==> config.mk <==
export PLATFORM = asap7
export DESIGN_NAME = alu_op_sequencer
export DESIGN_NICKNAME = d
export VERILOG_FILES = /design/src/rtl/alu_pkg.sv /design/src/rtl/alu_cmd_fifo.sv /design/src/rtl/alu_op_sequencer.sv
export SDC_FILE = /design/constraint.sdc
export NUM_CORES = 1
export LEC_CHECK = 0
export ABC_CLOCK_PERIOD_IN_PS = 580
export BUFFER_PORTS_ARGS = -buffer_cell BUFx3_ASAP7_75t_R
export CORE_UTILIZATION = 51
export CORNER = TC
export DETAILED_ROUTE_END_ITERATION = 12
export GPL_TIMING_DRIVEN = 1
export MAX_ROUTING_LAYER = M5
export PLACE_DENSITY = 0.77
export SYNTH_ARGS = -nofsm -noshare
export SYNTH_HDL_FRONTEND = slang
export SYNTH_SLANG_ARGS = --single-unit
==> constraint.sdc <==
# times in ps, capacitances in fF
create_clock -name clk -period 580 [get_ports clk]
set_clock_uncertainty 10 [all_clocks]
set_input_delay 116 -clock clk [delete_from_list [all_inputs] [get_ports clk]]
set_output_delay 116 -clock clk [all_outputs]
set_load 2 [all_outputs]
==> src/rtl/alu_pkg.sv <==
// rtl/alu_pkg.sv - shared opcodes, widths, FSM encoding and opcode legality for the ALU sequencer
package alu_pkg;

    localparam int DATA_W = 16;

    localparam logic [3:0] OP_AND   = 4'b0000;
    localparam logic [3:0] OP_OR    = 4'b0001;
    localparam logic [3:0] OP_NOT   = 4'b0010;
    localparam logic [3:0] OP_XOR   = 4'b0011;
    localparam logic [3:0] OP_NAND  = 4'b0100;
    localparam logic [3:0] OP_NOR   = 4'b0101;
    localparam logic [3:0] OP_XNOR  = 4'b0110;
    localparam logic [3:0] OP_ADD   = 4'b1000;
    localparam logic [3:0] OP_SUB   = 4'b1001;
    localparam logic [3:0] OP_SHR   = 4'b1010;
    localparam logic [3:0] OP_SHL   = 4'b1011;
    localparam logic [3:0] OP_CLEAR = 4'b1111;

    typedef enum logic [1:0] {
        ST_IDLE  = 2'd0,
        ST_ISSUE = 2'd1,
        ST_WAIT  = 2'd2,
        ST_HOLD  = 2'd3
    } seq_state_t;

    function automatic logic is_legal_op(input logic [3:0] opcode);
        case (opcode)
            OP_AND, OP_OR, OP_NOT, OP_XOR, OP_NAND, OP_NOR, OP_XNOR,
            OP_ADD, OP_SUB, OP_SHR, OP_SHL, OP_CLEAR: return 1'b1;
            default: return 1'b0;
        endcase
    endfunction

endpackage

==> src/rtl/alu_cmd_fifo.sv <==
// rtl/alu_cmd_fifo.sv - synchronous command FIFO with wrap-bit pointers and async active-low reset
module alu_cmd_fifo #(
    parameter int WIDTH = 36,
    parameter int DEPTH = 4
) (
    input  logic             clk,
    input  logic             rst_n,
    input  logic             push,
    input  logic [WIDTH-1:0] push_data,
    input  logic             pop,
    output logic [WIDTH-1:0] pop_data,
    output logic             full,
    output logic             empty
);

    localparam int AW = $clog2(DEPTH);

    logic [AW:0]      wr_ptr;
    logic [AW:0]      rd_ptr;
    logic [WIDTH-1:0] mem [DEPTH];
    logic             do_push;
    logic             do_pop;

    // A push is refused while full even if a pop frees a slot in the same cycle.
    assign do_push = push && !full;
    assign do_pop  = pop && !empty;

    assign full  = (wr_ptr[AW] != rd_ptr[AW]) && (wr_ptr[AW-1:0] == rd_ptr[AW-1:0]);
    assign empty = (wr_ptr == rd_ptr);

    assign pop_data = mem[rd_ptr[AW-1:0]];

    always_ff @(posedge clk or negedge rst_n) begin
        if (!rst_n) begin
            wr_ptr <= '0;
            rd_ptr <= '0;
        end else begin
            if (do_push) begin
                wr_ptr <= wr_ptr + (AW+1)'(1);
            end
            if (do_pop) begin
                rd_ptr <= rd_ptr + (AW+1)'(1);
            end
        end
    end

    always_ff @(posedge clk) begin
        if (do_push) begin
            mem[wr_ptr[AW-1:0]] <= push_data;
        end
    end

    a_no_pop_empty: assert property (@(posedge clk) disable iff (!rst_n) !(pop && empty));

endmodule

==> src/rtl/alu_op_sequencer.sv <==
// rtl/alu_op_sequencer.sv - single-issue command front-end that drives the ALU and returns its result
module alu_op_sequencer
    import alu_pkg::*;
#(
    parameter int DATA_W      = alu_pkg::DATA_W,
    parameter int FIFO_DEPTH  = 4,
    parameter int ALU_LATENCY = 2
) (
    input  logic              clk,
    input  logic              rst_n,
    input  logic              cmd_valid,
    output logic              cmd_ready,
    input  logic [3:0]        cmd_opcode,
    input  logic [DATA_W-1:0] cmd_a,
    input  logic [DATA_W-1:0] cmd_b,
    output logic [3:0]        alu_opcode,
    output logic [DATA_W-1:0] alu_a,
    output logic [DATA_W-1:0] alu_b,
    input  logic [DATA_W-1:0] alu_result,
    output logic              res_valid,
    input  logic              res_ready,
    output logic [DATA_W-1:0] res_data,
    output logic [3:0]        res_opcode,
    output logic              busy,
    output logic              err_illegal
);

    localparam int CMD_W = 4 + 2*DATA_W;
    localparam int CNT_W = (ALU_LATENCY > 1) ? $clog2(ALU_LATENCY + 1) : 1;

    seq_state_t        state;
    seq_state_t        state_nxt;
    logic [CNT_W-1:0]  wait_cnt;
    logic [CNT_W-1:0]  wait_cnt_nxt;
    logic [3:0]        alu_opcode_nxt;
    logic [DATA_W-1:0] alu_a_nxt;
    logic [DATA_W-1:0] alu_b_nxt;
    logic              res_valid_nxt;
    logic [DATA_W-1:0] res_data_nxt;
    logic [3:0]        res_opcode_nxt;
    logic              err_illegal_nxt;

    logic              fifo_pop;
    logic              fifo_full;
    logic              fifo_empty;
    logic [CMD_W-1:0]  fifo_head;
    logic [3:0]        head_opcode;
    logic [DATA_W-1:0] head_a;
    logic [DATA_W-1:0] head_b;

    alu_cmd_fifo #(
        .WIDTH (CMD_W),
        .DEPTH (FIFO_DEPTH)
    ) u_cmd_fifo (
        .clk       (clk),
        .rst_n     (rst_n),
        .push      (cmd_valid),
        .push_data ({cmd_opcode, cmd_a, cmd_b}),
        .pop       (fifo_pop),
        .pop_data  (fifo_head),
        .full      (fifo_full),
        .empty     (fifo_empty)
    );

    assign head_opcode = fifo_head[CMD_W-1 -: 4];
    assign head_a      = fifo_head[2*DATA_W-1 -: DATA_W];
    assign head_b      = fifo_head[DATA_W-1:0];

    assign cmd_ready = !fifo_full;
    assign busy      = (state != ST_IDLE) || !fifo_empty;

    always_comb begin
        state_nxt       = state;
        wait_cnt_nxt    = wait_cnt;
        alu_opcode_nxt  = alu_opcode;
        alu_a_nxt       = alu_a;
        alu_b_nxt       = alu_b;
        res_valid_nxt   = res_valid;
        res_data_nxt    = res_data;
        res_opcode_nxt  = res_opcode;
        err_illegal_nxt = 1'b0;
        fifo_pop        = 1'b0;

        case (state)
            ST_IDLE: begin
                if (!fifo_empty) begin
                    fifo_pop  = 1'b1;
                    alu_a_nxt = head_a;
                    alu_b_nxt = head_b;
                    // Unknown opcodes are neutralised to CLEAR so the ALU never sees them.
                    if (is_legal_op(head_opcode)) begin
                        alu_opcode_nxt = head_opcode;
                    end else begin
                        alu_opcode_nxt  = OP_CLEAR;
                        err_illegal_nxt = 1'b1;
                    end
                    state_nxt = ST_ISSUE;
                end
            end
            ST_ISSUE: begin
                wait_cnt_nxt = CNT_W'(ALU_LATENCY - 1);
                state_nxt    = ST_WAIT;
            end
            ST_WAIT: begin
                if (wait_cnt == '0) begin
                    res_data_nxt   = alu_result;
                    res_opcode_nxt = alu_opcode;
                    res_valid_nxt  = 1'b1;
                    state_nxt      = ST_HOLD;
                end else begin
                    wait_cnt_nxt = wait_cnt - CNT_W'(1);
                end
            end
            ST_HOLD: begin
                if (res_ready) begin
                    res_valid_nxt = 1'b0;
                    state_nxt     = ST_IDLE;
                end
            end
            default: begin
                state_nxt = ST_IDLE;
            end
        endcase
    end

    always_ff @(posedge clk or negedge rst_n) begin
        if (!rst_n) begin
            state       <= ST_IDLE;
            wait_cnt    <= '0;
            alu_opcode  <= OP_CLEAR;
            alu_a       <= '0;
            alu_b       <= '0;
            res_valid   <= 1'b0;
            res_data    <= '0;
            res_opcode  <= 4'b0000;
            err_illegal <= 1'b0;
        end else begin
            state       <= state_nxt;
            wait_cnt    <= wait_cnt_nxt;
            alu_opcode  <= alu_opcode_nxt;
            alu_a       <= alu_a_nxt;
            alu_b       <= alu_b_nxt;
            res_valid   <= res_valid_nxt;
            res_data    <= res_data_nxt;
            res_opcode  <= res_opcode_nxt;
            err_illegal <= err_illegal_nxt;
        end
    end

endmodule

==> results.py, run 1 <==
metrics = {
    "die": {
        "io_pins": 116,
        "die_w_um": 18.4,
        "initial_core_util_pct": 52.0,
        "die_y_um": 18.4,
        "coreArea_sq_um": 265,
        "rows": 60,
        "die_area_sq_um": 340,
    },
    "synth": {
        "synth_comb_area_leader": "compound AO/OA/AOI/OAI gates",
        "ys.flop_type": "DFFHQNx1",
        "syn_area_sq_um": 138,
        "netlist_instances": 1010,
        "synth_warnings": 1,
        "yosysSeqAreaShare_pct": 49.2,
        "synth_fa_ha_area_share_pct": 0.0953,
        "synth_area_leaders": "DFFHQNx1 30%, DFFASRHQNx1 19%, OA21x2 11%",
        "synth-xor-area-share_pct": 1.06,
        "yosys.area_share.simple_pct": 16.7,
        "synth.largest_area_cell": "DFFHQNx1",
        "synth-seq-cells": 212,
        "yosysUniqueCellTypes": 29,
        "synth.avg_cell_area_sq_um": 0.136,
        "async_flop_share_pct": 32.1,
        "synth_compound_area_share_pct": 24.2,
        "synth_top_area_share_pct": 30.5,
    },
    "sta": {
        "max_freq_ghz": 2.18,
        "hold_viol": 0,
        "max_slew_margin_pct": 8.99,
        "setup_viol": 0,
        "worst_slew_pin_slew_ps": 291,
        "rsz0062_at_grt": "no",
        "period_needed_ps": 458,
        "slew_viol_final": 0,
        "fin_setup_tns_ps": 0,
        "holdWs_ps": 27.8,
        "finalCritPeriodShare_pct": 78.9,
        "fin_ws_ps": 122,
    },
    "final_layout": {
        "syn_to_final_growth_pct": 13.1,
        "postLayoutCoreUtil_pct": 58.8,
        "n_antenna_cell": 0,
        "finish.net_count": 1216,
        "final_area_sq_um": 156,
        "drive_gt1_share_pct": 37.4,
    },
    "drt": {
        "dr.pass1.iters": 3,
        "wl_per_cell_um": 1.86,
        "drcViolationCount": 0,
        "drtAntennaViolNets": 0,
        "wl_m4_um": 229,
        "routed_wl_um": 2420,
        "routedLengthm2_um": 989,
        "wl_m3_um": 1120,
        "vias": 8845,
        "drt_iter0_drc": 152,
        "vias_per_cell": 6.81,
    },
    "global_route": {
        "grt_pass1_wl_um": 3890,
        "grt.total_usage_pct": 11.0,
        "grt_pass1_vias": 8075,
        "grt_overflow_total": 0,
        "grt_max_degree": 146,
    },
    "clocking": {
        "clock_latency_ps": 96,
        "clockBufferDepth": 3,
        "clock-sinks": 212,
        "cts_buffers": 25,
        "cts-htree-levels": 1,
        "postCtsSetupRepairBufs": 0,
        "cts_tree": "done",
        "cts_hold_buf": 0,
        "ctsResizeCount": 0,
        "ctsRootBufferMaster": "BUFx4",
        "path_clk_slew_ps": 15,
    },
    "setup_path": {
        "crit_fanout": 58,
        "crit_type": "flip-flop to flip-flop",
        "endpoint_kind": "flip-flop",
        "slowest_delay_ps": 91,
        "cp_slowest_cell": "AND3x1",
        "start_kind": "flip-flop",
        "cp_data_arrival_time_ps": 534,
        "crit_required_ps": 657,
        "crit_chain": "XOR2x1 -> OA31x2 -> AND3x1 -> BUFx10 -> NOR2x1 -> AO21x2",
        "rrSetupSlack_ps": 122,
    },
    "worst_hold_path": {
        "hold_class": "input port to asynchronous set/reset pin",
    },
    "place": {
        "dp_hpwl_um": 1510,
        "dpl_worst_slack_ps": 143,
        "gp_congestion": 0.565,
        "dpl-instance-area_sq_um": 149,
        "portBuffers": 115,
    },
    "power": {
        "switching_share_pct": 33.2,
        "p_int_uw": 1620,
        "power-per-cell-area_mw_per_mm2": 15600,
        "p_seq_share_pct": 38.9,
        "combPwrFrac_pct": 47.1,
        "pwr-share-clk_pct": 14.0,
        "p_sw_uw": 807,
        "p_leak_uw": 0.119,
        "ir_drop_uv": 6850,
    },
    "run": {
        "maxCapViolCount": 0,
    },
    "run_status": {
        "outcome": "finished clean",
    },
}
[power by group through the flow]
stage	clock network, uW	logic [uW]	registers, uW
after CTS	344	1150	946
final	341	1150	945
after detailed placement	0	1140	959
after global placement	0	1130	957
after floorplan	0	1010	942
after global routing	359	1200	957
[worst max-delay path, delay by kind of cell (launching register included)]
family,cells,cell delay (ps)
and+or+nand+nor,2,115
AOI/OAI and AO/OA,2,94
xor gates and xnor gates,1,40
buffers and inverters,1,62
DFF,1,90
[cell type report]
| type | count | area, sq um |
|---|---|---|
| Fill cell | 1403 | 109 |
| Sequential cell | 212 | 67.8 |
| Multi-Input combinational cell | 589 | 57.8 |
| Timing Repair Buffer | 126 | 11.4 |
| Clock buffer | 44 | 6.21 |
| Inverter | 138 | 6.04 |
| Tap cell | 120 | 3.50 |
| Tie cell | 68 | 2.97 |
| Clock inverter | 1 | 0.0729 |
[path summary, 6_finish.rpt]
path / cells past startpoint / endpoint / from
max: 6 / u_cmd_fifo.mem[0][4]$_DFFE_PP_ / u_cmd_fifo.wr_ptr[0]$_DFFE_PN0P_
min: 1 / alu_a[4]$_DFFE_PN0P_ / rst_n
max reg2reg: 6 / u_cmd_fifo.mem[0][4]$_DFFE_PP_ / u_cmd_fifo.wr_ptr[0]$_DFFE_PN0P_
min reg2reg: 1 / wait_cnt[0]$_DFFE_PN0P_ / wait_cnt[1]$_DFFE_PN0P_
max in group asynchronous: 2 / res_data[8]$_DFFE_PN0P_ / rst_n
min in group clk: 2 / res_data[4]$_DFFE_PN0P_ / alu_result[4]
[logic make-up (layout without fill, tap and decap cells)]
kind of cell / Yosys count / after routing
compound gates: 322 / 322
xor+xnor: 9 / 9
fa+ha+maj: 1 / 1
buf+inv: 208 / 309
flops: 212 / 212
other cells: 1 / 68
simple gates: 257 / 257
[layer usage]
metal  up-vias  GRT usage, %  part of all wire [%]
M5           0          2.04                   3.2
M3         436          16.5                    46
M6           0             -                     0
M7           -             -                     0
M1        3508             -                     -
M4          80          1.92                   9.5
M2        4821          20.9                    41
[cells in the final DEF (no fill, tap or decap), types with 55 or more instances in the layout]
| master | instances |
|---|---|
| NAND2x1 | 151 |
| NOR2x1 | 55 |
| INVx1 | 138 |
| DFFHQNx1 | 144 |
| BUFx3 | 121 |
| OA211x2 | 71 |
| TIEHIx1 | 68 |
| OA21x2 | 147 |
| DFFASRHQNx1 | 68 |
| AO21x1 | 66 |
[through the flow]
step | power, uW | std cells
final | 2430 | 1298
after global routing | 2520 | 1298
after global placement | 2090 | 1253
after floorplan | 1950 | 1077
after detailed placement | 2100 | 1253
after CTS | 2440 | 1298
[sequential cells by signal, indices dropped and copies added (netlist names), 3 cells and up]
signal / cells
u_cmd_fifo.mem: 144
u_cmd_fifo.wr_ptr: 3
res_data: 16
alu_a: 16
res_opcode: 4
alu_b: 16
alu_opcode: 4
u_cmd_fifo.rd_ptr: 3
[synthesized netlist by cell type (all sizes together) (4+ instances only)]
| master | number |
|---|---|
| INV | 138 |
| OR3 | 36 |
| DFFHQN | 144 |
| OA21 | 147 |
| OA211 | 71 |
| AND2 | 6 |
| XOR2 | 6 |
| BUF | 70 |
| NAND2 | 151 |
| AND3 | 4 |
| DFFASRHQN | 68 |
| AO21 | 96 |
| NOR2 | 55 |
Power figures use the tool's default switching activity.
==> inputs of run 2 (changes only) <==
--- a/config.mk
+++ b/config.mk
@@ -5,14 +5,14 @@
 export SDC_FILE = /design/constraint.sdc
 export NUM_CORES = 1
 export LEC_CHECK = 0
-export ABC_CLOCK_PERIOD_IN_PS = 580
+export ABC_CLOCK_PERIOD_IN_PS = 370
 export BUFFER_PORTS_ARGS = -buffer_cell BUFx3_ASAP7_75t_R
 export CORE_UTILIZATION = 51
 export CORNER = TC
 export DETAILED_ROUTE_END_ITERATION = 12
 export GPL_TIMING_DRIVEN = 1
 export MAX_ROUTING_LAYER = M5
-export PLACE_DENSITY = 0.77
+export PLACE_DENSITY = 0.8
 export SYNTH_ARGS = -nofsm -noshare
 export SYNTH_HDL_FRONTEND = slang
 export SYNTH_SLANG_ARGS = --single-unit
==> constraint.sdc (replaced) <==
# times in ps, capacitances in fF
create_clock -name clk -period 370 [get_ports clk]
set_clock_uncertainty 10 [all_clocks]
set_input_delay 74 -clock clk [delete_from_list [all_inputs] [get_ports clk]]
set_output_delay 74 -clock clk [all_outputs]
set_load 2 [all_outputs]
==> run 2 against run 1 <==
Compared with the run above:
- sequential share of layout area fell by 2.1 points
- wire length rose by 4.7%
- setup slack worse by 120 ps
- global-route usage increased by 0.46 points
- critical path depth is 2 lower
- largest cell class unchanged
==> results.py, run 2 (synthesized netlist as in run 1, its figures left out) <==
metrics = {
    "run_status": {
        "outcome": "finished clean",
    },
    "clocking": {
        "clockBufferDepth": 3,
        "cts_buffers": 26,
        "path_clk_slew_ps": 15,
        "clock_latency_ps": 97,
        "cts_tree": "done",
        "clock-sinks": 212,
        "ctsRootBufferMaster": "BUFx4",
        "cts-htree-levels": 1,
    },
    "die": {
        "coreArea_sq_um": 265,
        "die_area_sq_um": 340,
        "die_y_um": 18.4,
        "initial_core_util_pct": 52.0,
        "io_pins": 116,
        "die_w_um": 18.4,
        "rows": 60,
    },
    "setup_path": {
        "crit_fanout": 3,
        "worst_r2r_startpoint": "u_cmd_fifo.wr_ptr[1]$_DFFE_PN0P_",
        "rrSetupSlack_ps": 37,
        "r2r-end": "u_cmd_fifo.mem[0][12]$_DFFE_PP_",
        "crit_type": "flip-flop to output pin",
        "r2r_cells": 7,
        "cp_data_arrival_time_ps": 281,
        "critical_path.startpoint": "u_cmd_fifo.wr_ptr[0]$_DFFE_PN0P_",
        "slowest_delay_ps": 66,
        "start_kind": "flip-flop",
        "cp_slowest_cell": "DFFASRHQNx1",
        "endpoint_kind": "output pin",
        "crit_required_ps": 286,
        "crit_chain": "XOR2x1 -> OR3x1 -> OR2x2 -> BUFx6f",
    },
    "sta": {
        "finalCritPeriodShare_pct": 98.7,
        "hold_viol": 0,
        "max_freq_ghz": 2.74,
        "setup_viol": 0,
        "slew_viol_final": 0,
        "fin_ws_ps": 4.93,
        "rsz0062_at_grt": "yes",
        "holdWs_ps": 5.37,
        "max_slew_margin_pct": 39.9,
        "worst_slew_pin_slew_ps": 192,
        "period_needed_ps": 365,
    },
    "final_layout": {
        "final_common_cell": "NAND2x1",
        "finish.net_count": 1308,
        "largest_reg_flops": 144,
        "most-common-layout-cells": "151 x NAND2x1, 147 x OA21x2, 144 x DFFHQNx1",
        "syn_to_final_growth_pct": 18.8,
        "drive_gt1_share_pct": 42.0,
        "final_area_sq_um": 164,
        "postLayoutCoreUtil_pct": 61.7,
        "n_antenna_cell": 0,
    },
    "run": {
        "maxCapViolCount": 0,
    },
    "drt": {
        "wl_per_cell_um": 1.82,
        "routed_wl_um": 2530,
        "vias_per_cell": 6.62,
        "dr.pass1.iters": 4,
        "vias": 9208,
        "drt_iter0_drc": 210,
        "drtAntennaViolNets": 0,
        "drcViolationCount": 0,
    },
    "place": {
        "dp_hpwl_um": 1610,
        "portBuffers": 115,
        "dpl_worst_slack_ps": 54.1,
        "gp_congestion": 0.561,
        "dpl-instance-area_sq_um": 151,
    },
    "worst_hold_path": {
        "hold_class": "input port to asynchronous set/reset pin",
    },
    "power": {
        "power-per-cell-area_mw_per_mm2": 24000,
        "power.total_uw": 3920,
        "ir_drop_uv": 10600,
        "p_leak_uw": 0.129,
    },
    "global_route": {
        "grt_pass1_vias": 8379,
        "grt.total_usage_pct": 11.4,
        "grt_overflow_total": 0,
        "grt_pass1_wl_um": 4050,
        "grt_max_degree": 146,
    },
}
-- run 2: cell types whose count changed in the layout (fill, tap and decap cells not counted) --
cell / change
BUFx4: -1
BUFx3: +17
BUFx6f: +6
BUFx2: +71
BUFx10: +3
INVx3: -1
BUFx4f: -6
BUFx8: +3
-- run 2: what timing repair did --
action | 4_1_cts | 5_1_grt
pin swaps | 2 | 3
cloned | 0 | 0
gates resized for setup | 0 | 1
hold buffers | 56 | 12
setup buffers | 6 | 2
hold endpoints to repair | 200 | 12
endpoints found under the setup margin | 1 | 1
-- run 2: worst max path at each step --
stage                                      end  depth (start not counted)
3_3_place_gp   u_cmd_fifo.mem[2][18]$_DFFE_PP_                          5
5_1_grt                                   busy                          4
2_1_floorplan        alu_opcode[0]$_DFFE_PN1P_                          7
4_1_cts                                   busy                          4
6_report                                  busy                          4
3_5_place_dp   u_cmd_fifo.mem[2][17]$_DFFE_PP_                          5
-- run 2: layout make-up --
cell class	instances	area, sq um
tie cells	68	2.97
repair buffers	217	18.7
flip-flops and latches	212	67.8
fillers	1303	102
clock buffers	46	6.77
multi-input cells	589	57.8
well taps	120	3.50
inverters	138	6.04
-- run 2: per-layer routing --
| layer | GRT usage, % | vias to the layer above | routed length, um |
|---|---|---|---|
| M4 | 1.78 | 74 | 216 |
| M1 | - | 3691 | - |
| M5 | 1.97 | 0 | 66 |
| M6 | - | 0 | 0 |
| M2 | 21.9 | 5003 | 1040 |
| M7 | - | - | 0 |
| M3 | 17.4 | 440 | 1200 |
-- run 2: report_power, final --
part | leakage, uW | total [uW] | internal (uW) | switching [uW]
Combinational | 0.0745 | 1880 | 1020 | 859
Sequential | 0.0452 | 1470 | 1270 | 199
Clock | 0.00892 | 569 | 338 | 231
Total | 0.129 | 3920 | 2630 | 1290
-- run 2: critical path, delay by kind of cell (launching register included) --
kind | cells | cell delay [ps]
flip-flops | 1 | 66
buffers and inverters | 1 | 18
AND/OR/NAND/NOR | 2 | 66
XOR/XNOR | 1 | 34
-- run 2: through the flow --
stage / TNS [ps] / cells
final: 0 / 1390
after global routing: -5.33 / 1390
after CTS: 0 / 1376
after detailed placement: 0 / 1268
after global placement: 0 / 1268
after floorplan: 0 / 1077
==> inputs of run 3 (changes only) <==
--- a/config.mk
+++ b/config.mk
@@ -13,6 +13,7 @@
 export GPL_TIMING_DRIVEN = 1
 export MAX_ROUTING_LAYER = M5
 export PLACE_DENSITY = 0.8
+export RECOVER_POWER = 50
 export SYNTH_ARGS = -nofsm -noshare
 export SYNTH_HDL_FRONTEND = slang
 export SYNTH_SLANG_ARGS = --single-unit
==> run 3 against run 2 <==
Compared with the run above:
- fmax increased by 0.11%
- first-iteration DRC count rose by 3.8%
- core utilization down 0.52 points
- combinational power shrank 3%
- non-clock buffer count did not move
- die area unchanged
- setup slack improved by 0.42 ps
- clock power hardly changed
- power down 1.2%
- critical path type unchanged
- sequential cell count unchanged
==> results.py, run 3 (synthesized netlist as in run 1, its figures left out) <==
metrics = {
    "setup_path": {
        "cp_num_buf_inv": 1,
        "r2r-end": "u_cmd_fifo.mem[1][32]$_DFFE_PP_",
        "rrSetupSlack_ps": 8,
        "worst_r2r_startpoint": "u_cmd_fifo.rd_ptr[2]$_DFFE_PN0P_",
        "crit_type": "flip-flop to output pin",
        "cp_data_arrival_time_ps": 281,
        "crit_fanout": 3,
        "critical_path.startpoint": "u_cmd_fifo.wr_ptr[0]$_DFFE_PN0P_",
        "crit_chain": "XOR2x1 -> OR3x1 -> OR2x2 -> BUFx6f",
        "cp_slowest_cell": "DFFASRHQNx1",
        "crit_required_ps": 286,
        "cpLargestDelayFamily": "flip-flops",
        "endpoint_kind": "output pin",
        "start_kind": "flip-flop",
        "endpoint": "busy",
        "slowest_delay_ps": 66,
        "r2r_cells": 6,
        "crit_cells": 4,
    },
    "drt": {
        "drt_iter0_drc": 218,
        "routed_wl_um": 2530,
        "wl_m3_um": 1200,
        "routedLengthm2_um": 1040,
        "vias": 9220,
        "wl_m4_um": 230,
        "drcViolationCount": 0,
        "maxUsedRoutingLayer": "M5",
        "vias_per_cell": 6.63,
        "drtAntennaViolNets": 0,
        "dr.pass1.iters": 3,
        "wl_per_cell_um": 1.82,
    },
    "sta": {
        "setup_viol": 0,
        "fin_setup_tns_ps": 0,
        "slew_viol_final": 0,
        "period_needed_ps": 365,
        "hold_viol": 0,
        "max_freq_ghz": 2.74,
        "rsz0062_at_grt": "yes",
        "worst_slew_pin_slew_ps": 228,
        "max_slew_margin_pct": 28.8,
        "finalCritPeriodShare_pct": 98.6,
    },
    "run_status": {
        "outcome": "finished clean",
    },
    "place": {
        "portBuffers": 115,
        "gp_congestion": 0.561,
        "dp_hpwl_um": 1610,
    },
    "global_route": {
        "grt_pass1_vias": 8379,
        "grt_max_degree": 146,
        "grt_pass1_wl_um": 4050,
        "grt.total_usage_pct": 11.4,
        "grt_overflow_total": 0,
    },
    "clocking": {
        "cts_buffers": 26,
        "clock-sinks": 212,
        "cts_tree": "done",
        "cts-htree-levels": 1,
        "ctsRootBufferMaster": "BUFx4",
        "clockBufferDepth": 3,
        "clock_latency_ps": 97,
        "path_clk_slew_ps": 15,
    },
    "final_layout": {
        "final_common_cell": "NAND2x1",
        "most-common-layout-cells": "151 x NAND2x1, 149 x BUFx2, 147 x OA21x2",
        "finish.net_count": 1308,
        "n_antenna_cell": 0,
        "drive_gt1_share_pct": 41.9,
        "postLayoutCoreUtil_pct": 61.2,
        "largest_reg_flops": 144,
        "syn_to_final_growth_pct": 17.8,
    },
    "die": {
        "coreArea_sq_um": 265,
        "die_area_sq_um": 340,
        "die_w_um": 18.4,
        "die_y_um": 18.4,
        "initial_core_util_pct": 52.0,
        "io_pins": 116,
        "rows": 60,
    },
    "power": {
        "ir_drop_uv": 10700,
        "p_leak_uw": 0.125,
        "power-per-cell-area_mw_per_mm2": 23900,
    },
    "run": {
        "maxCapViolCount": 0,
    },
    "worst_hold_path": {
        "hold_class": "input port to flip-flop",
    },
}
run 3: what timing repair did:
item	CTS	global route
setup endpoints to repair	1	1
hold buffers	56	12
setup buffers	6	2
pin swaps	2	3
endpoints found under the hold margin	200	12
cloned	0	0
gates resized for setup	0	1
run 3: per-stage QoR:
stage               power [uW]  setup WS [ps]  hold WS [ps]  instance area [sq um]  std cells
floorplan                 3060           61.3          37.3                    141       1077
global placement          3300           59.4          52.2                    151       1268
detailed placement        3330           54.1          53.0                    151       1268
CTS                       3920          0.331         0.706                    162       1376
global route              4010          -5.33         0.675                    162       1390
finish                    3870           5.35          5.63                    162       1390
run 3: report_power, final:
part / internal [uW] / switching [uW]
Combinational: 981 / 851
Sequential: 1270 / 199
Clock: 338 / 231
Total: 2590 / 1280
run 3: layout make-up:
type	instances	area (sq um)
inverters	138	6.04
fillers	1329	103
repair buffers	217	17.4
tie cells	68	2.97
flip-flops and latches	212	67.8
multi-input cells	589	57.7
clock buffers	46	6.77
well taps	120	3.50
run 3: metal layers:
layer | vias up | track usage (%)
M1 | 3692 | -
M2 | 5006 | 21.9
M3 | 447 | 17.4
M4 | 75 | 1.78
M5 | 0 | 1.97
M6 | 0 | -
M7 | - | -
run 3: worst min-delay path by stage:
stage	startpoint	end	depth (start not counted)
final	alu_result[10]	res_data[10]$_DFFE_PN0P_	3
after global placement	alu_opcode[1]$_DFFE_PN1P_	alu_opcode[1]$_DFFE_PN1P_	1
after floorplan	rst_n	alu_opcode[0]$_DFFE_PN1P_	0
after global routing	alu_result[14]	res_data[14]$_DFFE_PN0P_	3
after detailed placement	alu_opcode[0]$_DFFE_PN1P_	alu_opcode[0]$_DFFE_PN1P_	1
after CTS	alu_result[5]	res_data[5]$_DFFE_PN0P_	3
run 3: worst register-to-register path, stage delays in order (launching register included):
cell	delay, ps
DFFASRHQNx1	60
BUFx2	26
XNOR2x2	37
OA31x2	44
NAND3x1	37
BUFx2	77
OA21x2	57
